This design was run with modified .lib files in place of the original ASAP7 PDK's. Gate delays, capacitances and power were changed (see the excerpt below), so these are not the results of the original ASAP7. The PDK's .lef, .gds and wire RC files are unchanged.

===== config.mk =====
export PLATFORM = asap7
export DESIGN_NAME = serial_subtractor
export DESIGN_NICKNAME = d
export VERILOG_FILES = /design/src/rtl/serial_subtractor_pkg.sv /design/src/rtl/half_subtractor.sv /design/src/rtl/serial_subtractor.sv
export SDC_FILE = /design/constraint.sdc
export NUM_CORES = 1
export LEC_CHECK = 0
export BUFFER_PORTS_ARGS = -buffer_cell BUFx4_ASAP7_75t_R
export CORE_MARGIN = 2.5
export CORE_UTILIZATION = 30
export CORNER = TC
export CTS_CLUSTER_DIAMETER = 8
export CTS_CLUSTER_SIZE = 28
export DETAILED_ROUTE_END_ITERATION = 16
export PLACE_DENSITY_LB_ADDON = 0.1
export SYNTH_ARGS = -nofsm -noshare
export SYNTH_HDL_FRONTEND = slang
export SYNTH_HIERARCHICAL = 1
export SYNTH_MINIMUM_KEEP_SIZE = 0
export SYNTH_SLANG_ARGS = --single-unit
export TC_NLDM_LIB_FILES = /design/modified/asap7sc7p5t_AO_RVT_TT_nldm_211120.lib /design/modified/asap7sc7p5t_INVBUF_RVT_TT_nldm_220122.lib /design/modified/asap7sc7p5t_OA_RVT_TT_nldm_211120.lib /design/modified/asap7sc7p5t_SIMPLE_RVT_TT_nldm_211120.lib /design/modified/asap7sc7p5t_SEQ_RVT_TT_nldm_220123.lib

===== constraint.sdc =====
# times in ps, capacitances in fF
create_clock -name clk -period 460 [get_ports clk]
set_input_delay 23 -clock clk [delete_from_list [all_inputs] [get_ports clk]]
set_output_delay 23 -clock clk [all_outputs]
set_load 3 [all_outputs]

===== src/rtl/serial_subtractor_pkg.sv =====
// Shared definitions for the bit-serial subtractor: FSM encoding and counter sizing.
package serial_subtractor_pkg;

   typedef enum logic [1:0] {
      S_IDLE = 2'd0,
      S_RUN  = 2'd1,
      S_DONE = 2'd2
   } state_e;

   // Bit-counter width; never below 1 so a 2-bit datapath still has a counter.
   function automatic int unsigned cnt_w(input int unsigned width);
      return (width < 2) ? 1 : $clog2(width);
   endfunction

endpackage


===== src/rtl/half_subtractor.sv =====
// Combinational one-bit half subtractor: diff = a ^ b, borrow = ~a & b.
module half_subtractor (
   input  logic inbit_0,
   input  logic inbit_1,
   output logic diff,
   output logic borrow_out
);

   assign diff       = inbit_0 ^ inbit_1;
   assign borrow_out = ~inbit_0 & inbit_1;

endmodule


===== src/rtl/serial_subtractor.sv =====
// Bit-serial WIDTH-bit subtractor (minuend - subtrahend), LSB first, one bit per clock,
// with a start/done handshake and registered result flags.
module serial_subtractor
   import serial_subtractor_pkg::*;
#(
   parameter int unsigned WIDTH = 8
) (
   input  logic             clk,
   input  logic             rst,
   input  logic             start,
   input  logic [WIDTH-1:0] minuend,
   input  logic [WIDTH-1:0] subtrahend,
   output logic             busy,
   output logic             done,
   output logic [WIDTH-1:0] difference,
   output logic             borrow_out,
   output logic             overflow,
   output logic             zero
);

   localparam int unsigned     CNT_W = cnt_w(WIDTH);
   localparam logic [CNT_W-1:0] LAST = CNT_W'(WIDTH - 1);

   state_e           state_q, state_d;
   logic [CNT_W-1:0] cnt_q, cnt_d;
   logic             brw_q, brw_d;
   logic [WIDTH-1:0] a_sr_q, a_sr_d;
   logic [WIDTH-1:0] b_sr_q, b_sr_d;
   logic [WIDTH-2:0] r_sr_q, r_sr_d;
   logic             a_msb_q, a_msb_d;
   logic             b_msb_q, b_msb_d;
   logic             busy_q, busy_d;
   logic             done_q, done_d;
   logic [WIDTH-1:0] diff_q, diff_d;
   logic             bout_q, bout_d;
   logic             ovf_q, ovf_d;
   logic             zero_q, zero_d;

   logic             hs0_diff, hs0_brw, bit_d, hs1_brw, brw_next;
   logic [WIDTH-1:0] res_next;

   // Full-subtract cell: two half subtractors chained through the borrow register.
   half_subtractor u_hs0 (
      .inbit_0    (a_sr_q[0]),
      .inbit_1    (b_sr_q[0]),
      .diff       (hs0_diff),
      .borrow_out (hs0_brw)
   );

   half_subtractor u_hs1 (
      .inbit_0    (hs0_diff),
      .inbit_1    (brw_q),
      .diff       (bit_d),
      .borrow_out (hs1_brw)
   );

   assign brw_next = hs0_brw | hs1_brw;
   assign res_next = {bit_d, r_sr_q};

   always_ff @(posedge clk or posedge rst) begin
      if (rst) begin
         state_q <= S_IDLE;
         cnt_q   <= '0;
         brw_q   <= 1'b0;
         a_sr_q  <= '0;
         b_sr_q  <= '0;
         r_sr_q  <= '0;
         a_msb_q <= 1'b0;
         b_msb_q <= 1'b0;
         busy_q  <= 1'b0;
         done_q  <= 1'b0;
         diff_q  <= '0;
         bout_q  <= 1'b0;
         ovf_q   <= 1'b0;
         zero_q  <= 1'b0;
      end else begin
         state_q <= state_d;
         cnt_q   <= cnt_d;
         brw_q   <= brw_d;
         a_sr_q  <= a_sr_d;
         b_sr_q  <= b_sr_d;
         r_sr_q  <= r_sr_d;
         a_msb_q <= a_msb_d;
         b_msb_q <= b_msb_d;
         busy_q  <= busy_d;
         done_q  <= done_d;
         diff_q  <= diff_d;
         bout_q  <= bout_d;
         ovf_q   <= ovf_d;
         zero_q  <= zero_d;
      end
   end

   always_comb begin
      state_d = state_q;
      cnt_d   = cnt_q;
      brw_d   = brw_q;
      a_sr_d  = a_sr_q;
      b_sr_d  = b_sr_q;
      r_sr_d  = r_sr_q;
      a_msb_d = a_msb_q;
      b_msb_d = b_msb_q;
      busy_d  = 1'b0;
      done_d  = 1'b0;
      diff_d  = diff_q;
      bout_d  = bout_q;
      ovf_d   = ovf_q;
      zero_d  = zero_q;

      unique case (state_q)
         S_IDLE, S_DONE: begin
            if (start) begin
               a_sr_d  = minuend;
               b_sr_d  = subtrahend;
               a_msb_d = minuend[WIDTH-1];
               b_msb_d = subtrahend[WIDTH-1];
               brw_d   = 1'b0;
               cnt_d   = '0;
               busy_d  = 1'b1;
               state_d = S_RUN;
            end else begin
               state_d = S_IDLE;
            end
         end
         S_RUN: begin
            a_sr_d = {1'b0, a_sr_q[WIDTH-1:1]};
            b_sr_d = {1'b0, b_sr_q[WIDTH-1:1]};
            r_sr_d = res_next[WIDTH-1:1];
            brw_d  = brw_next;
            cnt_d  = cnt_q + CNT_W'(1);
            busy_d = 1'b1;
            // Final bit: publish the result and flags; overflow uses the captured MSBs.
            if (cnt_q == LAST) begin
               state_d = S_DONE;
               busy_d  = 1'b0;
               done_d  = 1'b1;
               diff_d  = res_next;
               bout_d  = brw_next;
               ovf_d   = (a_msb_q ^ b_msb_q) & (bit_d ^ a_msb_q);
               zero_d  = (res_next == '0);
            end
         end
         default: state_d = S_IDLE;
      endcase
   end

   assign busy       = busy_q;
   assign done       = done_q;
   assign difference = diff_q;
   assign borrow_out = bout_q;
   assign overflow   = ovf_q;
   assign zero       = zero_q;

endmodule


===== asap7_excerpts/config.mk =====
# Some lines of asap7/config.mk
# The design's config.mk overrides what is set with ?=.
export DONT_USE_CELLS          = *x1p*_ASAP7* *xp*_ASAP7*
export DONT_USE_CELLS          += SDF* ICG*
export MIN_ROUTING_LAYER       ?= M2
export MIN_CLK_ROUTING_LAYER   ?= M4
export MAX_ROUTING_LAYER       ?= M7

===== asap7_excerpts/tech.lef =====
# Some lines of asap7/lef/asap7_tech_1x_201209.lef
LAYER M1
  TYPE ROUTING ;
  DIRECTION VERTICAL ;
  PITCH 0.036 ;
  WIDTH 0.018 ;
END M1
LAYER M2
  TYPE ROUTING ;
  DIRECTION HORIZONTAL ;
  WIDTH 0.018 ;
  PITCH 0.045 0.036 ;
END M2
LAYER M3
  TYPE ROUTING ;
  DIRECTION VERTICAL ;
  PITCH 0.036 ;
  WIDTH 0.018 ;
END M3
LAYER M4
  TYPE ROUTING ;
  DIRECTION HORIZONTAL ;
  PITCH 0.048 ;
  WIDTH 0.024 ;
END M4
LAYER M5
  TYPE ROUTING ;
  DIRECTION VERTICAL ;
  PITCH 0.048 ;
  WIDTH 0.024 ;
END M5
LAYER M6
  TYPE ROUTING ;
  DIRECTION HORIZONTAL ;
  PITCH 0.064 ;
  WIDTH 0.032 ;
END M6
LAYER M7
  TYPE ROUTING ;
  DIRECTION VERTICAL ;
  PITCH 0.064 ;
  WIDTH 0.032 ;
  TYPE ROUTING ;
  DIRECTION VERTICAL ;
END M7
# Some lines of asap7/lef/asap7sc7p5t_28_R_1x_220121a.lef
SITE asap7sc7p5t
  CLASS CORE ;
  SIZE 0.054 BY 0.270 ;
END asap7sc7p5t

===== asap7_excerpts/setRC.tcl =====
# Some lines of asap7/setRC.tcl
# Resistance in kohm and capacitance in fF, per um of wire. Final timing uses extracted values instead.
set_layer_rc -layer M2 -resistance 4.62311E-02 -capacitance 1.84542E-01
set_layer_rc -layer M3 -resistance 3.63251E-02 -capacitance 1.53955E-01
set_layer_rc -layer M4 -resistance 2.03083E-02 -capacitance 1.89434E-01
set_layer_rc -layer M5 -resistance 1.93005E-02 -capacitance 1.71593E-01
set_layer_rc -layer M6 -resistance 1.18619E-02 -capacitance 1.76146E-01
set_layer_rc -layer M7 -resistance 1.25311E-02 -capacitance 1.47030E-01
set_wire_rc -signal -resistance 3.23151E-02 -capacitance 1.73323E-01
set_wire_rc -clock -resistance 5.13971E-02 -capacitance 1.44549E-01

===== asap7_excerpts/modified/cells.lib =====
/* modified .lib (not the original values) */
/* An excerpt, not the whole library; the values are the modified ones that the flow read. It holds,
   for a selection of cell families, the type with the most instances after synthesis of the first
   run. Some cells of the worst setup path after layout of the first run are included. Delay tables
   are given for some arcs of that path, cut to the rows and columns near its slews and loads. Where
   several tables fit an arc's edges, the slowest sets its delay; tables that set no delay on this
   path are left out. The other tables are samples, cut to their first index points. All files have
   the units and conditions of the first. Everything else is left out. */
/* /design/modified/asap7sc7p5t_AO_RVT_TT_nldm_211120.lib (modified) */
library (asap7sc7p5t_AO_RVT_TT_nldm_211120) {
  delay_model : table_lookup;
  capacitive_load_unit (1,ff);
  leakage_power_unit : "1pW";
  time_unit : "1ps";
  voltage_unit : "1V";
  input_threshold_pct_fall : 50;
  input_threshold_pct_rise : 50;
  nom_voltage : 0.7;
  output_threshold_pct_fall : 50;
  output_threshold_pct_rise : 50;
  slew_lower_threshold_pct_fall : 10;
  slew_lower_threshold_pct_rise : 10;
  slew_upper_threshold_pct_fall : 90;
  slew_upper_threshold_pct_rise : 90;
  lu_table_template (delay_template_7x7_x1) {
    variable_1 : input_net_transition;
    variable_2 : total_output_net_capacitance;
  }
  power_lut_template (power_template_7x7_x1) {
    variable_1 : input_transition_time;
    variable_2 : total_output_net_capacitance;
  }
  cell (AO221x1_ASAP7_75t_R) {
    area : 0.1458;
    pin (Y) {
      direction : output;
      function : "(A1 * A2) + (B1 * B2) + (C)";
      timing () {
        related_pin : "A2";
        timing_sense : positive_unate;
        timing_type : combinational;
        when : "(A1 * !B1 * !B2 * !C)";
        cell_rise (delay_template_7x7_x1) {
          index_1 ("40, 80");
          index_2 ("0.72, 1.44");
          values ( \
            "26.2418, 29.0754", \
            "31.7916, 34.711" \
          );
        }
      }
    }
    pin (A1) {
      direction : input;
      capacitance : 0.330337;
      rise_capacitance : 0.325445;
      fall_capacitance : 0.330337;
    }
    pin (A2) {
      direction : input;
      capacitance : 0.306324;
      rise_capacitance : 0.304774;
      fall_capacitance : 0.306324;
    }
    pin (B1) {
      direction : input;
      capacitance : 0.362485;
      rise_capacitance : 0.362351;
      fall_capacitance : 0.362485;
    }
    pin (B2) {
      direction : input;
      capacitance : 0.339468;
      rise_capacitance : 0.339468;
      fall_capacitance : 0.335583;
    }
    pin (C) {
      direction : input;
      capacitance : 0.337161;
      rise_capacitance : 0.332676;
      fall_capacitance : 0.337161;
    }
  }
  cell (AOI21x1_ASAP7_75t_R) {
    area : 0.11664;
    leakage_power () {
      value : 281.849;
    }
    pin (Y) {
      direction : output;
      function : "(!A1 * !B) + (!A2 * !B)";
      internal_power () {
        related_pin : "B";
        when : "(!A1 * !A2)";
        rise_power (power_template_7x7_x1) {
          index_1 ("5, 10, 20");
          index_2 ("0.36, 0.72, 1.44");
          values ( \
            "0.27395, 0.278212, 0.283414", \
            "0.267745, 0.273047, 0.277843", \
            "0.267462, 0.267396, 0.26906" \
          );
        }
      }
    }
    pin (A1) {
      direction : input;
      capacitance : 0.778764;
      rise_capacitance : 0.769181;
      fall_capacitance : 0.778764;
    }
    pin (A2) {
      direction : input;
      capacitance : 0.674302;
      rise_capacitance : 0.674302;
      fall_capacitance : 0.673725;
    }
    pin (B) {
      direction : input;
      capacitance : 0.794059;
      rise_capacitance : 0.794059;
      fall_capacitance : 0.79268;
    }
  }
}
/* /design/modified/asap7sc7p5t_INVBUF_RVT_TT_nldm_220122.lib (modified) */
library (asap7sc7p5t_INVBUF_RVT_TT_nldm_211120) {
  lu_table_template (delay_template_7x7_x1) {
    variable_1 : input_net_transition;
    variable_2 : total_output_net_capacitance;
  }
  power_lut_template (power_template_7x7_x1) {
    variable_1 : input_transition_time;
    variable_2 : total_output_net_capacitance;
  }
  cell (BUFx2_ASAP7_75t_R) {
    area : 0.0729;
    leakage_power () {
      value : 297.409;
    }
    pin (Y) {
      direction : output;
      function : "A";
      timing () {
        related_pin : "A";
        timing_sense : positive_unate;
        timing_type : combinational;
        cell_rise (delay_template_7x7_x1) {
          index_1 ("5, 10, 20");
          index_2 ("1.44, 2.88");
          values ( \
            "16.1108, 19.265", \
            "17.8019, 20.8899", \
            "20.8752, 23.9841" \
          );
        }
      }
      internal_power () {
        related_pin : "A";
        rise_power (power_template_7x7_x1) {
          index_1 ("5, 10");
          index_2 ("1.44, 2.88, 5.76");
          values ( \
            "0.177269, 0.185746, 0.193401", \
            "0.173551, 0.181324, 0.189993" \
          );
        }
      }
    }
    pin (A) {
      direction : input;
      capacitance : 0.384681;
      rise_capacitance : 0.384681;
      fall_capacitance : 0.384646;
    }
  }
  cell (INVx1_ASAP7_75t_R) {
    area : 0.04374;
    leakage_power () {
      value : 86.97;
    }
    pin (Y) {
      direction : output;
      function : "!A";
      timing () {
        related_pin : "A";
        timing_sense : negative_unate;
        timing_type : combinational;
        cell_rise (delay_template_7x7_x1) {
          index_1 ("80, 160");
          index_2 ("5.76, 11.52");
          values ( \
            "58.6652, 84.1895", \
            "80.7525, 114.588" \
          );
        }
      }
    }
    pin (A) {
      direction : input;
      capacitance : 0.657124;
      rise_capacitance : 0.657124;
      fall_capacitance : 0.656826;
    }
  }
}
/* /design/modified/asap7sc7p5t_OA_RVT_TT_nldm_211120.lib (modified) */
library (asap7sc7p5t_OA_RVT_TT_nldm_211120) {
  lu_table_template (delay_template_7x7_x1) {
    variable_1 : input_net_transition;
    variable_2 : total_output_net_capacitance;
  }
  cell (OA21x2_ASAP7_75t_R) {
    area : 0.10206;
    leakage_power () {
      value : 458.781;
    }
    pin (Y) {
      direction : output;
      function : "(A1 * B) + (A2 * B)";
      timing () {
        related_pin : "A1";
        timing_sense : positive_unate;
        timing_type : combinational;
        cell_rise (delay_template_7x7_x1) {
          index_1 ("5, 10, 20");
          index_2 ("1.44, 2.88");
          values ( \
            "23.5591, 27.6782", \
            "25.2578, 29.3741", \
            "28.9551, 33.009" \
          );
        }
      }
    }
    pin (A1) {
      direction : input;
      capacitance : 0.399372;
      rise_capacitance : 0.393944;
      fall_capacitance : 0.399372;
    }
    pin (A2) {
      direction : input;
      capacitance : 0.421122;
      rise_capacitance : 0.420425;
      fall_capacitance : 0.421122;
    }
    pin (B) {
      direction : input;
      capacitance : 0.412311;
      rise_capacitance : 0.412311;
      fall_capacitance : 0.40688;
    }
  }
}
/* /design/modified/asap7sc7p5t_SIMPLE_RVT_TT_nldm_211120.lib (modified) */
library (asap7sc7p5t_SIMPLE_RVT_TT_nldm_211120) {
  lu_table_template (delay_template_7x7_x1) {
    variable_1 : input_net_transition;
    variable_2 : total_output_net_capacitance;
  }
  cell (AND2x2_ASAP7_75t_R) {
    area : 0.08748;
    pin (Y) {
      direction : output;
      function : "(A * B)";
      timing () {
        related_pin : "B";
        timing_sense : positive_unate;
        timing_type : combinational;
        cell_rise (delay_template_7x7_x1) {
          index_1 ("40, 80, 160");
          index_2 ("11.52, 23.04");
          values ( \
            "46.3402, 67.2335", \
            "52.6743, 73.6677", \
            "60.9239, 81.9823" \
          );
        }
      }
    }
    pin (A) {
      direction : input;
      capacitance : 0.507492;
      rise_capacitance : 0.507492;
      fall_capacitance : 0.493608;
    }
    pin (B) {
      direction : input;
      capacitance : 0.552638;
      rise_capacitance : 0.552326;
      fall_capacitance : 0.552638;
    }
  }
  cell (AND3x1_ASAP7_75t_R) {
    area : 0.08748;
    leakage_power () {
      value : 143.079;
    }
    pin (Y) {
      direction : output;
      function : "(A * B * C)";
    }
    pin (A) {
      direction : input;
      capacitance : 0.619243;
      rise_capacitance : 0.618557;
      fall_capacitance : 0.619243;
    }
    pin (B) {
      direction : input;
      capacitance : 0.580666;
      rise_capacitance : 0.580666;
      fall_capacitance : 0.568156;
    }
    pin (C) {
      direction : input;
      capacitance : 0.579904;
      rise_capacitance : 0.579904;
      fall_capacitance : 0.566241;
    }
  }
  cell (NAND2x1_ASAP7_75t_R) {
    area : 0.08748;
    leakage_power () {
      value : 135.941;
    }
    pin (Y) {
      direction : output;
      function : "(!A) + (!B)";
      timing () {
        related_pin : "A";
        timing_sense : negative_unate;
        timing_type : combinational;
        cell_rise (delay_template_7x7_x1) {
          index_1 ("5, 10");
          index_2 ("0.72, 1.44, 2.88");
          values ( \
            "7.99037, 10.2728, 14.7246", \
            "9.31123, 11.6686, 16.1055" \
          );
        }
      }
    }
    pin (A) {
      direction : input;
      capacitance : 0.722834;
      rise_capacitance : 0.722834;
      fall_capacitance : 0.696399;
    }
    pin (B) {
      direction : input;
      capacitance : 0.722942;
      rise_capacitance : 0.721855;
      fall_capacitance : 0.722942;
    }
  }
  cell (NOR2x1_ASAP7_75t_R) {
    area : 0.08748;
    leakage_power () {
      value : 143.61;
    }
    pin (Y) {
      direction : output;
      function : "(!A * !B)";
      timing () {
        related_pin : "A";
        timing_sense : negative_unate;
        timing_type : combinational;
        cell_rise (delay_template_7x7_x1) {
          index_1 ("5, 10, 20");
          index_2 ("0.72, 1.44, 2.88");
          values ( \
            "7.02708, 9.15136, 13.3362", \
            "8.16553, 10.3066, 14.5132", \
            "9.97305, 12.3555, 16.5847" \
          );
        }
      }
    }
    pin (A) {
      direction : input;
      capacitance : 0.720979;
      rise_capacitance : 0.693895;
      fall_capacitance : 0.720979;
    }
    pin (B) {
      direction : input;
      capacitance : 0.73237;
      rise_capacitance : 0.73237;
      fall_capacitance : 0.730591;
    }
  }
  cell (OR3x2_ASAP7_75t_R) {
    area : 0.10206;
    leakage_power () {
      value : 377.412;
    }
    pin (Y) {
      direction : output;
      function : "(A) + (B) + (C)";
      timing () {
        related_pin : "A";
        timing_sense : positive_unate;
        timing_type : combinational;
        cell_rise (delay_template_7x7_x1) {
          index_1 ("5, 10, 20");
          index_2 ("1.44, 2.88");
          values ( \
            "19.7899, 23.9781", \
            "22.066, 26.2457", \
            "26.2902, 30.4712" \
          );
        }
      }
    }
    pin (A) {
      direction : input;
      capacitance : 0.461339;
      rise_capacitance : 0.461339;
      fall_capacitance : 0.460759;
    }
    pin (B) {
      direction : input;
      capacitance : 0.429867;
      rise_capacitance : 0.420998;
      fall_capacitance : 0.429867;
    }
    pin (C) {
      direction : input;
      capacitance : 0.452767;
      rise_capacitance : 0.443738;
      fall_capacitance : 0.452767;
    }
  }
  cell (TIEHIx1_ASAP7_75t_R) {
    area : 0.04374;
    leakage_power () {
      value : 1.85889;
    }
    pin (H) {
      direction : output;
      function : "1";
    }
  }
  cell (XOR2x1_ASAP7_75t_R) {
    area : 0.17496;
    leakage_power () {
      value : 487.349;
    }
    pin (Y) {
      direction : output;
      function : "(A * !B) + (!A * B)";
      timing () {
        related_pin : "A";
        timing_sense : positive_unate;
        timing_type : combinational;
        when : "!B";
        cell_rise (delay_template_7x7_x1) {
          index_1 ("5, 10");
          index_2 ("0.72, 1.44, 2.88");
          values ( \
            "14.0954, 16.6807, 21.4955", \
            "15.4975, 18.0321, 22.8626" \
          );
        }
      }
    }
    pin (A) {
      direction : input;
      capacitance : 1.59495;
      rise_capacitance : 1.59495;
      fall_capacitance : 1.57792;
    }
    pin (B) {
      direction : input;
      capacitance : 1.59871;
      rise_capacitance : 1.59871;
      fall_capacitance : 1.55484;
    }
  }
}
/* /design/modified/asap7sc7p5t_SEQ_RVT_TT_nldm_220123.lib (modified) */
library (asap7sc7p5t_SEQ_RVT_TT_nldm_220123) {
  lu_table_template (delay_template_7x7) {
    variable_1 : input_net_transition;
    variable_2 : total_output_net_capacitance;
  }
  power_lut_template (passive_power_template_7x1) {
    variable_1 : input_transition_time;
  }
  cell (DFFASRHQNx1_ASAP7_75t_R) {
    area : 0.37908;
    leakage_power () {
      value : 479.001;
    }
    pin (QN) {
      direction : output;
      function : "IQN";
      timing () {
        related_pin : "CLK";
        timing_sense : non_unate;
        timing_type : rising_edge;
        cell_fall (delay_template_7x7) {
          index_1 ("20, 40");
          index_2 ("2.88, 5.76, 11.52");
          values ( \
            "72.3062, 85.7377, 107.359", \
            "77.9739, 91.4094, 113.046" \
          );
        }
      }
    }
    pin (CLK) {
      direction : input;
      capacitance : 0.444383;
      rise_capacitance : 0.444383;
      fall_capacitance : 0.442652;
      internal_power () {
        when : "(!D * !RESETN * !SETN * !QN)";
        rise_power (passive_power_template_7x1) {
          index_1 ("5, 10");
          values ( \
            "0.357799, 0.353905" \
          );
        }
      }
    }
    pin (D) {
      direction : input;
      capacitance : 0.539212;
      rise_capacitance : 0.539212;
      fall_capacitance : 0.536405;
    }
    pin (RESETN) {
      direction : input;
      capacitance : 0.710198;
      rise_capacitance : 0.710198;
      fall_capacitance : 0.707831;
    }
    pin (SETN) {
      direction : input;
      capacitance : 1.03627;
      rise_capacitance : 1.03415;
      fall_capacitance : 1.03627;
    }
    ff (IQN,IQNN) {
      clear : "!SETN";
      clocked_on : "CLK";
      next_state : "!D";
      preset : "!RESETN";
    }
  }
}

(results with the modified .lib)
==> Use of the excerpt's cells after synthesis of the first run <==
{ "synth_cell_usage": {"columns": ["cell", "n", "total_area_um2"], "rows": [
  ["DFFASRHQNx1", 44, 16.680],
  ["INVx1", 39, 1.706],
  ["BUFx2", 35, 2.552],
  ["AND3x1", 17, 1.487],
  ["AOI21x1", 15, 1.750],
  ["AO221x1", 14, 2.041],
  ["OA21x2", 12, 1.225],
  ["NAND2x1", 3, 0.262],
  ["XOR2x1", 2, 0.350],
  ["NOR2x1", 2, 0.175],
  ["OR3x2", 1, 0.102],
  ["AND2x2", 1, 0.087],
  ["TIEHIx1", 1, 0.044],
  ["types not in the excerpt (17)", 38, 4.972],
  ["all cells", 224, 33.432]
]} }

==> Worst setup path after layout of the first run, arc by arc <==
Extracted parasitics: loads include the wires, and delays are computed at the effective capacitance, not at the whole load.
{ "layout_launch": {"path_kind": "reg-to-reg", "launch_clock_arrival_ps": 49.1} }
{ "layout_arcs": {"columns": ["cell", "arc", "edges", "wire_delay_in_ps", "input_transition_ps", "fanout", "load_fF", "arc_delay_ps", "out_arrival_ps"], "rows": [
  ["DFFASRHQNx1", "CLK to QN", "rise to fall", 0.0, 39.1, 15, 10.36, 107.2, 156.3],
  ["INVx1", "A to Y", "fall to rise", 0.6, 92.0, 16, 10.95, 84.7, 241.6],
  ["AND2x2", "B to Y", "rise to rise", 1.3, 124.0, 23, 13.55, 58.3, 301.2],
  ["AO221x1", "A2 to Y", "rise to rise", 5.9, 66.3, 1, 0.66, 29.6, 336.7]
]} }
{ "layout_path_end": {"t_arrival_ps": 336.7, "required_ps": 493.2, "slack_ps": 156.5} }

(results with the modified .lib)
==> impl_metrics.json, run 1 <==
{
  "yosys_most_used_dff": "DFFASRHQNx1_ASAP7_75t_R",
  "yosys-top-cells-area": "DFFASRHQNx1_ASAP7_75t_R (50%), BUFx2_ASAP7_75t_R (7.6%), AO221x1_ASAP7_75t_R (6.1%), AOI21x1_ASAP7_75t_R (5.2%), INVx1_ASAP7_75t_R (5.1%)",
  "drt.antenna.violating_nets": 0,
  "cts_hold_buf": 16,
  "numClockSinks": 44,
  "timing_worst_slew_pin_value_ps": 223,
  "maximum_number_of_pins_on_one_net_before_global_route_repair": 45,
  "avgRoutedWirePerCell_um": 1.77,
  "vdd.ir_drop.worst_mv": 3.34,
  "core-area_sq_um": 107,
  "via_per_inst": 5.77,
  "h-tree-depth": 2,
  "floorplan.die.height_um": 15.6,
  "upper_clock_frequency_limit_mhz": 3290,
  "groute.usage.overall_pct": 3.24,
  "fin_crit_sh_pct": 66.0,
  "synth_cell_types": 30,
  "boundaryPins": 32,
  "layout.cell_area.non_filler_sq_um": 40.2,
  "syn-instance-count": 224,
  "overflow": 0,
  "synthToLayoutAreaGrowth_pct": 20.3,
  "post_synth_top_area_share_pct": 49.9,
  "max_cap_violations": 0,
  "crit_fanout": 23,
  "postSynth.asyncResetShare_pct": 100,
  "routed-via-count": 2089,
  "unrepaired_setup_endpoints_after_global_routing": "no",
  "fin_setup_tns_ps": 0,
  "timing.setup.critical_path_class": "flop to flop",
  "hold_path_class": "primary input to flop",
  "cts_max_path_buffers": 2,
  "final.fill_count": 538,
  "timing.critical_path.to_type": "flop",
  "post_cts_resize_count": 0,
  "grt_first_pass_wirelength_um": 1030,
  "synth.cell_area_sq_um": 33.4,
  "hpwl_um": 450,
  "synth.ff_latch_count": 44,
  "crit_path_launch_type": "flop",
  "gp_congestion": 0.516,
  "die-width_um": 15.6,
  "p_per_area_nw_per_um2": 15700,
  "post-cts-setup-buffer-count": 0,
  "final-hold-violation-count": 0,
  "total_leakage_power_nw": 48.5,
  "nNetsFinal": 304,
  "clk_root_buffer_cell": "BUFx2_ASAP7_75t_R",
  "sequential_cell_area_sq_um": 16.7,
  "drive_above_1_share_pct": 30.8,
  "buffer_ports.inserted": 31,
  "finalWorstPathRequiredPeriod_ps": 304,
  "dieArea_sq_um": 242,
  "detail_route.wirelength.m2_um": 291,
  "post_dp_cell_area_sq_um": 37.7,
  "cts_tree": "built",
  "worst_ep_required_time_ps": 493,
  "mean_instance_size_in_the_synthesized_netlist_sq_um": 0.149,
  "post-synth-top-area-cell": "DFFASRHQNx1_ASAP7_75t_R",
  "wl_m4_um": 39,
  "sequential_element_share_of_the_synthesized_area_pct": 49.9,
  "cts_made_buffers": 5,
  "drt_iter0_drc": 118,
  "yosys_warns": 34,
  "totalWireLength_um": 641,
  "worst-endpoint-arrival_ps": 337,
  "multi_input_comb_area_sq_um": 11.6,
  "clkSlewWorstSetupHoldPaths_ps": 39,
  "timing.slew.headroom_pct": 30.2,
  "drt_pre_antenna_iters": 4,
  "num_antenna_cells": 0,
  "rows": 38,
  "status": "completed",
  "detailroute.wirelength.m3_um": 276,
  "report.final.slew_viol_count": 0,
  "drc": 0,
  "final-setup-viol-count": 0,
  "start_util_pct": 31.1,
  "final.setup_skew_ps": 5.10,
  "grt_pass1_vias": 1891,
  "clk-insertion-delay-late_ps": 50
}
placed cells by master (no fill, tap or decap), types with 3 or more instances in the layout:
master / n
INVx2_ASAP7_75t_R: 4
OA31x2_ASAP7_75t_R: 3
TIEHIx1_ASAP7_75t_R: 44
NAND2x1_ASAP7_75t_R: 3
AND4x1_ASAP7_75t_R: 9
BUFx4_ASAP7_75t_R: 31
AOI21x1_ASAP7_75t_R: 15
OA21x2_ASAP7_75t_R: 12
INVx1_ASAP7_75t_R: 38
BUFx2_ASAP7_75t_R: 23
DFFASRHQNx1_ASAP7_75t_R: 44
AND3x1_ASAP7_75t_R: 17
AO31x2_ASAP7_75t_R: 4
AO32x1_ASAP7_75t_R: 3
AO221x1_ASAP7_75t_R: 14
through the flow:
stage | power, mW | hold slack (ps) | worst slack (ps) | util, % | std cells
after floorplan | 0.551 | 43.2 | 223 | - | 267
after global placement | 0.551 | 51.9 | 159 | 35.1 | 336
after detailed placement | 0.552 | 51.8 | 160 | 35.1 | 336
after CTS | 0.638 | 0.971 | 154 | 37.3 | 360
after global routing | 0.659 | 2.19 | 139 | 37.4 | 362
final | 0.631 | 6.98 | 156 | 37.4 | 362
worst paths after layout:
path	from	end	slack, ps	cells past startpoint
worst min register to register	difference[6]	difference[6]	50	1
worst min-delay path	minuend[7]	a_sr_q[7]	7	3
min in group asynchronous	rst	b_sr_q[1]	15	2
worst max register to register	state_q[0]	a_sr_q[6]	156	3
max in group asynchronous	rst	brw_q	390	2
worst max-delay path	state_q[0]	a_sr_q[6]	156	3
power by group:
group	internal, mW	leakage, nW	switching [mW]	total, mW
clock	0.0518	3.64	0.0357	0.0875
sequential	0.251	13.0	0.0395	0.291
combinational	0.134	31.8	0.119	0.253
cells by family (layout without fill, tap and decap cells):
family | count (synthesis) | in the layout | synth area share (%)
other | 1 | 44 | 0.131
flip-flops | 44 | 44 | 49.9
XOR/XNOR | 2 | 2 | 1.05
buffers and inverters | 82 | 101 | 15.1
AND/OR/NAND/NOR | 40 | 40 | 11.6
AO/OA/AOI/OAI | 55 | 55 | 22.2
flip-flops by register name (all words and copies together) (netlist names):
| register | flops |
|---|---|
| b_sr_q | 8 |
| cnt_q | 3 |
| borrow_out | 1 |
| a_sr_q | 8 |
| overflow | 1 |
| done | 1 |
| r_sr_q | 7 |
| difference | 8 |
| b_msb_q | 1 |
| busy | 1 |
| brw_q | 1 |
| zero | 1 |
| state_q | 2 |
| a_msb_q | 1 |
final cells by class:
cell class / count / share of cell area (%)
Sequential cell: 44 / 41.5
Inverter: 43 / 4.89
Tie cell: 44 / 4.79
Clock buffer: 8 / 3.01
Timing Repair Buffer: 50 / 11.3
Multi-Input combinational cell: 97 / 29.0
Tap cell: 76 / 5.51
per-layer routing:
metal  vias to the layer above  track usage [%]  share of wire (%)
M7                           -                0                  0
M2                        1203             7.93                 45
M4                          22             1.33                6.1
M5                           0             1.22                5.1
M1                         805                -                  -
M3                          59             5.47                 43
M6                           0                0                  0
synthesized netlist by cell type, types with 2 or more instances:
cell type / count
AND2x4_ASAP7_75t_R: 2
AND3x1_ASAP7_75t_R: 17
AND4x1_ASAP7_75t_R: 9
AO221x1_ASAP7_75t_R: 14
AO22x1_ASAP7_75t_R: 2
AO31x2_ASAP7_75t_R: 4
AO32x1_ASAP7_75t_R: 3
AOI21x1_ASAP7_75t_R: 15
BUFx2_ASAP7_75t_R: 35
BUFx6f_ASAP7_75t_R: 3
DFFASRHQNx1_ASAP7_75t_R: 44
INVx1_ASAP7_75t_R: 39
INVx2_ASAP7_75t_R: 3
NAND2x1_ASAP7_75t_R: 3
NOR2x1_ASAP7_75t_R: 2
OA21x2_ASAP7_75t_R: 12
OA31x2_ASAP7_75t_R: 3
XOR2x1_ASAP7_75t_R: 2
critical path: stages, from the launching register on:
cell                     delay (ps)
DFFASRHQNx1_ASAP7_75t_R         107
INVx1_ASAP7_75t_R                85
AND2x2_ASAP7_75t_R               58
AO221x1_ASAP7_75t_R              30
(Power assumes the default switching activity.)
==> run 2: changes to the inputs <==
--- a/config.mk
+++ b/config.mk
@@ -5,6 +5,7 @@
 export SDC_FILE = /design/constraint.sdc
 export NUM_CORES = 1
 export LEC_CHECK = 0
+export ABC_AREA = 1
 export BUFFER_PORTS_ARGS = -buffer_cell BUFx4_ASAP7_75t_R
 export CORE_MARGIN = 2.5
 export CORE_UTILIZATION = 30
==> constraint.sdc (replaced) <==
# times in ps, capacitances in fF
create_clock -name clk -period 270 [get_ports clk]
set_input_delay 13.5 -clock clk [delete_from_list [all_inputs] [get_ports clk]]
set_output_delay 13.5 -clock clk [all_outputs]
set_load 3 [all_outputs]
(results with the modified .lib)
==> run 2 against run 1 <==
Net effect:
- combinational power rose by 100%
- clock-buffer cell count did not move
- critical path depth grew 2
- clock power increased by 140%
- largest cell class unchanged
- routed wire length decreased by 3.9%
- maximum frequency rose by 46%
- clock skew decreased by 1.2 ps
- hold slack worse by 5.1 ps
- setup slack got worse by 95 ps
- power up 87%
- die area grew 2.2%
==> impl_metrics.json, run 2 <==
{
  "status": "completed",
  "maximum_number_of_pins_on_one_net_before_global_route_repair": 24,
  "timing.slew.headroom_pct": 65.8,
  "grt_first_pass_wirelength_um": 1040,
  "drc": 0,
  "timing.setup.critical_path_class": "flop to flop",
  "postSynth.asyncResetShare_pct": 100,
  "synth.top_cells.by_count": "INVx1_ASAP7_75t_R (47), DFFASRHQNx1_ASAP7_75t_R (44), NOR2x1_ASAP7_75t_R (44), NAND2x1_ASAP7_75t_R (39), AOI22x1_ASAP7_75t_R (14)",
  "final-setup-viol-count": 0,
  "post-cts-setup-buffer-count": 0,
  "boundaryPins": 32,
  "synth_comb_area_leader": "simple AND/OR/NAND/NOR gates",
  "report.final.slew_viol_count": 0,
  "worst-endpoint-arrival_ps": 245,
  "r2r_setup_slack_ps": 62,
  "post_synth_top_area_share_pct": 48.3,
  "post_synth_and_or_nand_nor_area_fraction_pct": 28.7,
  "crit_path_top_delay_cell": "DFFASRHQNx1_ASAP7_75t_R",
  "synth_cell_types": 20,
  "fin_crit_sh_pct": 77.2,
  "dieArea_sq_um": 247,
  "routed-via-count": 2072,
  "final.fill_count": 616,
  "cts_max_path_buffers": 2,
  "synth.cell_area_sq_um": 34.5,
  "floorplan.die.height_um": 15.7,
  "yosys_warns": 34,
  "clk_root_buffer_cell": "BUFx4_ASAP7_75t_R",
  "final.setup_skew_ps": 3.92,
  "gp_congestion": 0.492,
  "nNetsFinal": 365,
  "upper_clock_frequency_limit_mhz": 4800,
  "crit_fanout": 19,
  "worst_ep_required_time_ps": 307,
  "leading_cell_types_in_the_layout_fill_and_taps_excluded": "INVx1_ASAP7_75t_R (46), NOR2x1_ASAP7_75t_R (44), DFFASRHQNx1_ASAP7_75t_R (44), TIEHIx1_ASAP7_75t_R (44), NAND2x1_ASAP7_75t_R (39)",
  "synth.ff_latch_count": 44,
  "num_antenna_cells": 0,
  "final_common_cell": "INVx1_ASAP7_75t_R",
  "yosys_most_used_dff": "DFFASRHQNx1_ASAP7_75t_R",
  "cts_hold_buf": 35,
  "finalCoreUtilization_pct": 40.0,
  "finalWorstPathRequiredPeriod_ps": 208,
  "via_per_inst": 4.88,
  "total_leakage_power_nw": 53.9,
  "totalWireLength_um": 616,
  "clk-insertion-delay-late_ps": 53,
  "p_per_area_nw_per_um2": 26200,
  "post-synth-top-area-cell": "DFFASRHQNx1_ASAP7_75t_R",
  "max_cap_violations": 0,
  "vdd.ir_drop.worst_mv": 7.01,
  "timing.critical_path.to_type": "flop",
  "timing_worst_slew_pin_value_ps": 109,
  "wl_m4_um": 36,
  "synth_most_common_cell": "INVx1_ASAP7_75t_R",
  "overflow": 0,
  "crit_path_max_incr_delay_ps": 77,
  "h-tree-depth": 2,
  "sequential_element_share_of_the_synthesized_area_pct": 48.3,
  "crit_path_launch_type": "flop",
  "crit_path_frequent_cell": "NAND2x2_ASAP7_75t_R",
  "numClockSinks": 44,
  "hold_path_class": "primary input to asynchronous set/reset pin",
  "buffer_ports.inserted": 31,
  "drt_pre_antenna_iters": 3,
  "start_util_pct": 30.7,
  "adder_cell_share_of_the_synthesized_area_pct": 0,
  "grt_pass1_vias": 2175,
  "fin_setup_tns_ps": 0,
  "unrepaired_setup_endpoints_after_global_routing": "no",
  "groute.usage.overall_pct": 3.24,
  "post_cts_resize_count": 0,
  "synthToLayoutAreaGrowth_pct": 30.4,
  "core-area_sq_um": 113,
  "drive_above_1_share_pct": 27.1,
  "mean_instance_size_in_the_synthesized_netlist_sq_um": 0.142,
  "hpwl_um": 440,
  "rows": 39,
  "detail_route.wirelength.m2_um": 267,
  "xor_xnor_fraction_of_synth_area_pct": 1.48,
  "cts_tree": "built",
  "crit_path_cell_trace": "NAND2x2 -> INVx5 -> NOR2x2 -> NAND2x1 -> NAND2x2",
  "synth_compound_area_share_pct": 10.9,
  "cts_made_buffers": 5,
  "detailroute.wirelength.m3_um": 280,
  "syn-instance-count": 243,
  "die-width_um": 15.7,
  "yosys-top-cells-area": "DFFASRHQNx1_ASAP7_75t_R (48%), NOR2x1_ASAP7_75t_R (11%), NAND2x1_ASAP7_75t_R (9.9%), INVx1_ASAP7_75t_R (6.0%), AOI22x1_ASAP7_75t_R (5.9%)",
  "drt_iter0_drc": 25,
  "drt.antenna.violating_nets": 0,
  "clkSlewWorstSetupHoldPaths_ps": 24,
  "avgRoutedWirePerCell_um": 1.45,
  "final-hold-violation-count": 0
}
run 2: changes by cell type in the layout (fill, tap and decap cells not counted), sizes merged, moves of 4 or more:
cell,previous run,this run
AO21,1,9
BUF,58,76
OA21,12,0
AOI22,0,14
NAND2,3,52
AND4,9,0
INV,43,48
AO31,4,0
AO221,14,0
AOI21,15,6
NOR2,2,46
AND3,17,0
run 2: final timing paths:
path | from | endpoint | depth (start not counted)
worst max register to register | state_q[0] | b_sr_q[6] | 5
worst min-delay path | rst | b_sr_q[5] | 3
max in group asynchronous | rst | r_sr_q[6] | 4
worst max-delay path | state_q[0] | b_sr_q[6] | 5
worst min register to register | overflow | overflow | 3
min in group clk | minuend[2] | a_sr_q[2] | 5
run 2: where the power goes:
group,internal (mW),switching (mW)
Combinational,0.227,0.278
Sequential,0.419,0.0459
Clock,0.147,0.0646
run 2: layout make-up:
type / instances / area [sq um] / share of cell area [%]
well taps: 78 / 2.27 / 5.05
tie cells: 44 / 1.92 / 4.27
inverters: 48 / 2.17 / 4.83
multi-input cells: 135 / 14.2 / 31.5
repair buffers: 68 / 5.95 / 13.2
flip-flops and latches: 44 / 16.7 / 37.0
clock buffers: 8 / 1.82 / 4.05
run 2: per-layer routing:
metal / GRT usage (%) / up-vias / part of all wire (%)
M1: - / 870 / -
M2: 7.06 / 1129 / 43
M3: 6.14 / 51 / 45
M4: 1.30 / 22 / 5.8
M5: 1.36 / 0 / 5.2
M6: 0 / 0 / 0
M7: 0 / - / 0
run 2: kinds of logic after synthesis:
group           count (synthesis)
other cells                     1
buf+inv                        63
compound gates                 31
flops                          44
xor+xnor                        3
simple gates                  101
run 2: worst max-delay path, delay by kind of cell, from the launching register on:
family,cells,cell delay [ps]
buf+inv,1,23
flops,1,77
simple gates,4,87
run 2: through the flow:
stage	total power, mW	cell area (sq um)	cells	worst slack [ps]	hold WS [ps]
finish	1.18	45.0	425	61.6	1.92
floorplan	0.930	36.4	286	85.9	12.5
global placement	0.977	40.6	382	68.7	36.5
CTS	1.20	45.0	425	60.2	2.76
detailed placement	0.978	40.6	382	64.3	36.5
global route	1.24	45.0	425	48.7	2.10
==> run 3: changes to the inputs <==
--- a/config.mk
+++ b/config.mk
@@ -5,7 +5,7 @@
 export SDC_FILE = /design/constraint.sdc
 export NUM_CORES = 1
 export LEC_CHECK = 0
-export ABC_AREA = 1
+export ABC_AREA = 0
 export BUFFER_PORTS_ARGS = -buffer_cell BUFx4_ASAP7_75t_R
 export CORE_MARGIN = 2.5
 export CORE_UTILIZATION = 30
==> constraint.sdc (replaced) <==
# times in ps, capacitances in fF
create_clock -name clk -period 200 [get_ports clk]
set_input_delay 10 -clock clk [delete_from_list [all_inputs] [get_ports clk]]
set_output_delay 10 -clock clk [all_outputs]
set_load 3 [all_outputs]
(results with the modified .lib)
==> run 3 against run 2 <==
Net effect:
- the run now ends with negative setup slack unresolved
- clock power fell by 46%
- highest routed layer unchanged
- clock-buffer cell count fell by 2
- power rose by 28%
- sequential share of layout area rose by 1.5 points
- non-clock buffer count rose by 19
- maximum frequency fell by 4.3%
==> impl_metrics.json, run 3 (synthesis results as in run 1) <==
{
  "worst-endpoint-arrival_ps": 263,
  "final-hold-violation-count": 0,
  "dp_slack_ps": -21.2,
  "worst-r2r-cell-count": 4,
  "power_share_of_the_sequential_group_pct": 42.2,
  "worst_ep_required_time_ps": 246,
  "fin_worst_hold_slack_ps": 3.49,
  "rows": 38,
  "cts_tree": "built",
  "worstSetupStartpoint": "cnt_q[0]",
  "start_util_pct": 31.1,
  "grt_first_pass_wirelength_um": 1070,
  "max_cap_violations": 0,
  "clk-insertion-delay-late_ps": 48,
  "r2r-end": "overflow",
  "routed-via-count": 2243,
  "switching_power_mw": 0.474,
  "num_antenna_cells": 0,
  "cts_made_buffers": 5,
  "floorplan.die.height_um": 15.6,
  "clkPwrFrac_pct": 7.4,
  "min_delay_path_depth": 4,
  "combinationalPowerShare_pct": 50.4,
  "crit_fanout": 4,
  "timing.slew.headroom_pct": 73.8,
  "hold_path_class": "primary input to flop",
  "clkSlewWorstSetupHoldPaths_ps": 36,
  "nNetsFinal": 341,
  "timing.setup.critical_path_class": "flop to flop",
  "fin_setup_tns_ps": -195,
  "drt.antenna.violating_nets": 0,
  "via_per_inst": 5.64,
  "timing.critical_path.to_type": "flop",
  "r2r_start": "cnt_q[0]",
  "buffer_ports.inserted": 31,
  "leading_cell_types_in_the_layout_fill_and_taps_excluded": "DFFASRHQNx1_ASAP7_75t_R (44), TIEHIx1_ASAP7_75t_R (44), INVx1_ASAP7_75t_R (34)",
  "total_leakage_power_nw": 57.7,
  "boundaryPins": 32,
  "fin_crit_sh_pct": 109,
  "switching_share_pct": 31.3,
  "hpwl_um": 483,
  "final_critical_path_setup_slack_ps": -17.8,
  "power.total_mw": 1.52,
  "core-area_sq_um": 107,
  "failing_checks": "negative setup slack",
  "drc": 0,
  "groute.usage.overall_pct": 3.37,
  "totalWireLength_um": 668,
  "finalWorstPathRequiredPeriod_ps": 218,
  "synthToLayoutAreaGrowth_pct": 29.3,
  "hold-path-endpoint": "a_sr_q[6]",
  "final-setup-viol-count": 22,
  "drt_pre_antenna_iters": 4,
  "die-width_um": 15.6,
  "unrepaired_setup_endpoints_after_global_routing": "yes",
  "worstHoldStart": "minuend[6]",
  "report.final.slew_viol_count": 0,
  "maximum_number_of_pins_on_one_net_before_global_route_repair": 45,
  "h-tree-depth": 2,
  "finalCoreUtilization_pct": 40.2,
  "gp_congestion": 0.540,
  "numClockSinks": 44,
  "timing_worst_slew_pin_value_ps": 83.8,
  "status": "finished with violations",
  "crit_path_launch_type": "flop",
  "vdd.ir_drop.worst_mv": 8.40,
  "r2r_setup_slack_ps": -18,
  "power.internal_mw": 1.04,
  "p_per_area_nw_per_um2": 35100,
  "clk_root_buffer_cell": "BUFx2_ASAP7_75t_R",
  "grt_pass1_vias": 2089,
  "drive_above_1_share_pct": 40.1,
  "overflow": 0,
  "cts_max_path_buffers": 2,
  "avgRoutedWirePerCell_um": 1.68,
  "final.setup_skew_ps": 3.82,
  "dieArea_sq_um": 242,
  "drt_iter0_drc": 75,
  "final.fill_count": 556,
  "upper_clock_frequency_limit_mhz": 4590
}
[run 3: cell types whose count changed in the layout (fill, tap and decap cells not counted), moves of 8 or more]
cell / change
NAND2x1_ASAP7_75t_R: -37
BUFx3_ASAP7_75t_R: +24
AND3x1_ASAP7_75t_R: +17
INVx1_ASAP7_75t_R: -12
AND4x1_ASAP7_75t_R: +9
AOI22x1_ASAP7_75t_R: -14
OA21x2_ASAP7_75t_R: +12
AOI21x1_ASAP7_75t_R: +9
AO221x1_ASAP7_75t_R: +14
AO21x1_ASAP7_75t_R: -8
NOR2x1_ASAP7_75t_R: -42
INVx2_ASAP7_75t_R: +8
NAND2x2_ASAP7_75t_R: -12
[run 3: timing repair]
action	CTS	global route
resized for setup	3	1
setup endpoints to repair	31	35
pin swaps	12	12
hold endpoints to repair	64	4
hold buffers	21	4
setup buffers	4	1
[run 3: worst max-delay path, stage by stage, from the launching register on]
cell and delay, ps:
DFFASRHQNx1_ASAP7_75t_R 65, OR3x1_ASAP7_75t_R 44, OR3x2_ASAP7_75t_R 55, BUFx3_ASAP7_75t_R 25, OA31x2_ASAP7_75t_R 27
[run 3: power groups by stage]
stage / Sequential, mW / Clock (mW) / Combinational [mW]
finish: 0.640 / 0.113 / 0.764
global route: 0.647 / 0.125 / 0.811
global placement: 0.653 / 0 / 0.741
floorplan: 0.648 / 0 / 0.626
CTS: 0.641 / 0.117 / 0.766
detailed placement: 0.655 / 0 / 0.740
[run 3: cell type report]
cell class	count	area, sq um	area share [%]
Clock buffer	6	0.452	1.05
Clock inverter	1	0.0583	0.135
Inverter	43	2.03	4.69
Multi-Input combinational cell	97	11.8	27.2
Sequential cell	44	16.7	38.6
Tap cell	76	2.22	5.13
Tie cell	44	1.92	4.45
Timing Repair Buffer	87	8.11	18.8
[run 3: metrics by stage]
stage,cell area (sq um),cells
after floorplan,35.4,267
after global placement,40.3,361
after detailed placement,40.3,361
after CTS,42.8,393
after global routing,43.2,398
final,43.2,398
[run 3: worst max path at each step]
stage | end | cells past startpoint
detailed placement | borrow_out | 4
CTS | borrow_out | 4
finish | overflow | 4
global placement | difference[3] | 4
global route | zero | 6
floorplan | difference[7] | 6
[run 3: layer usage]
layer,GRT usage (%),wire (um),vias up
M2,8.13,294,1254
M6,0,0,0
M5,1.09,27,0
M1,-,-,878
M3,5.97,297,84
M4,1.35,49,27
M7,0,0,-
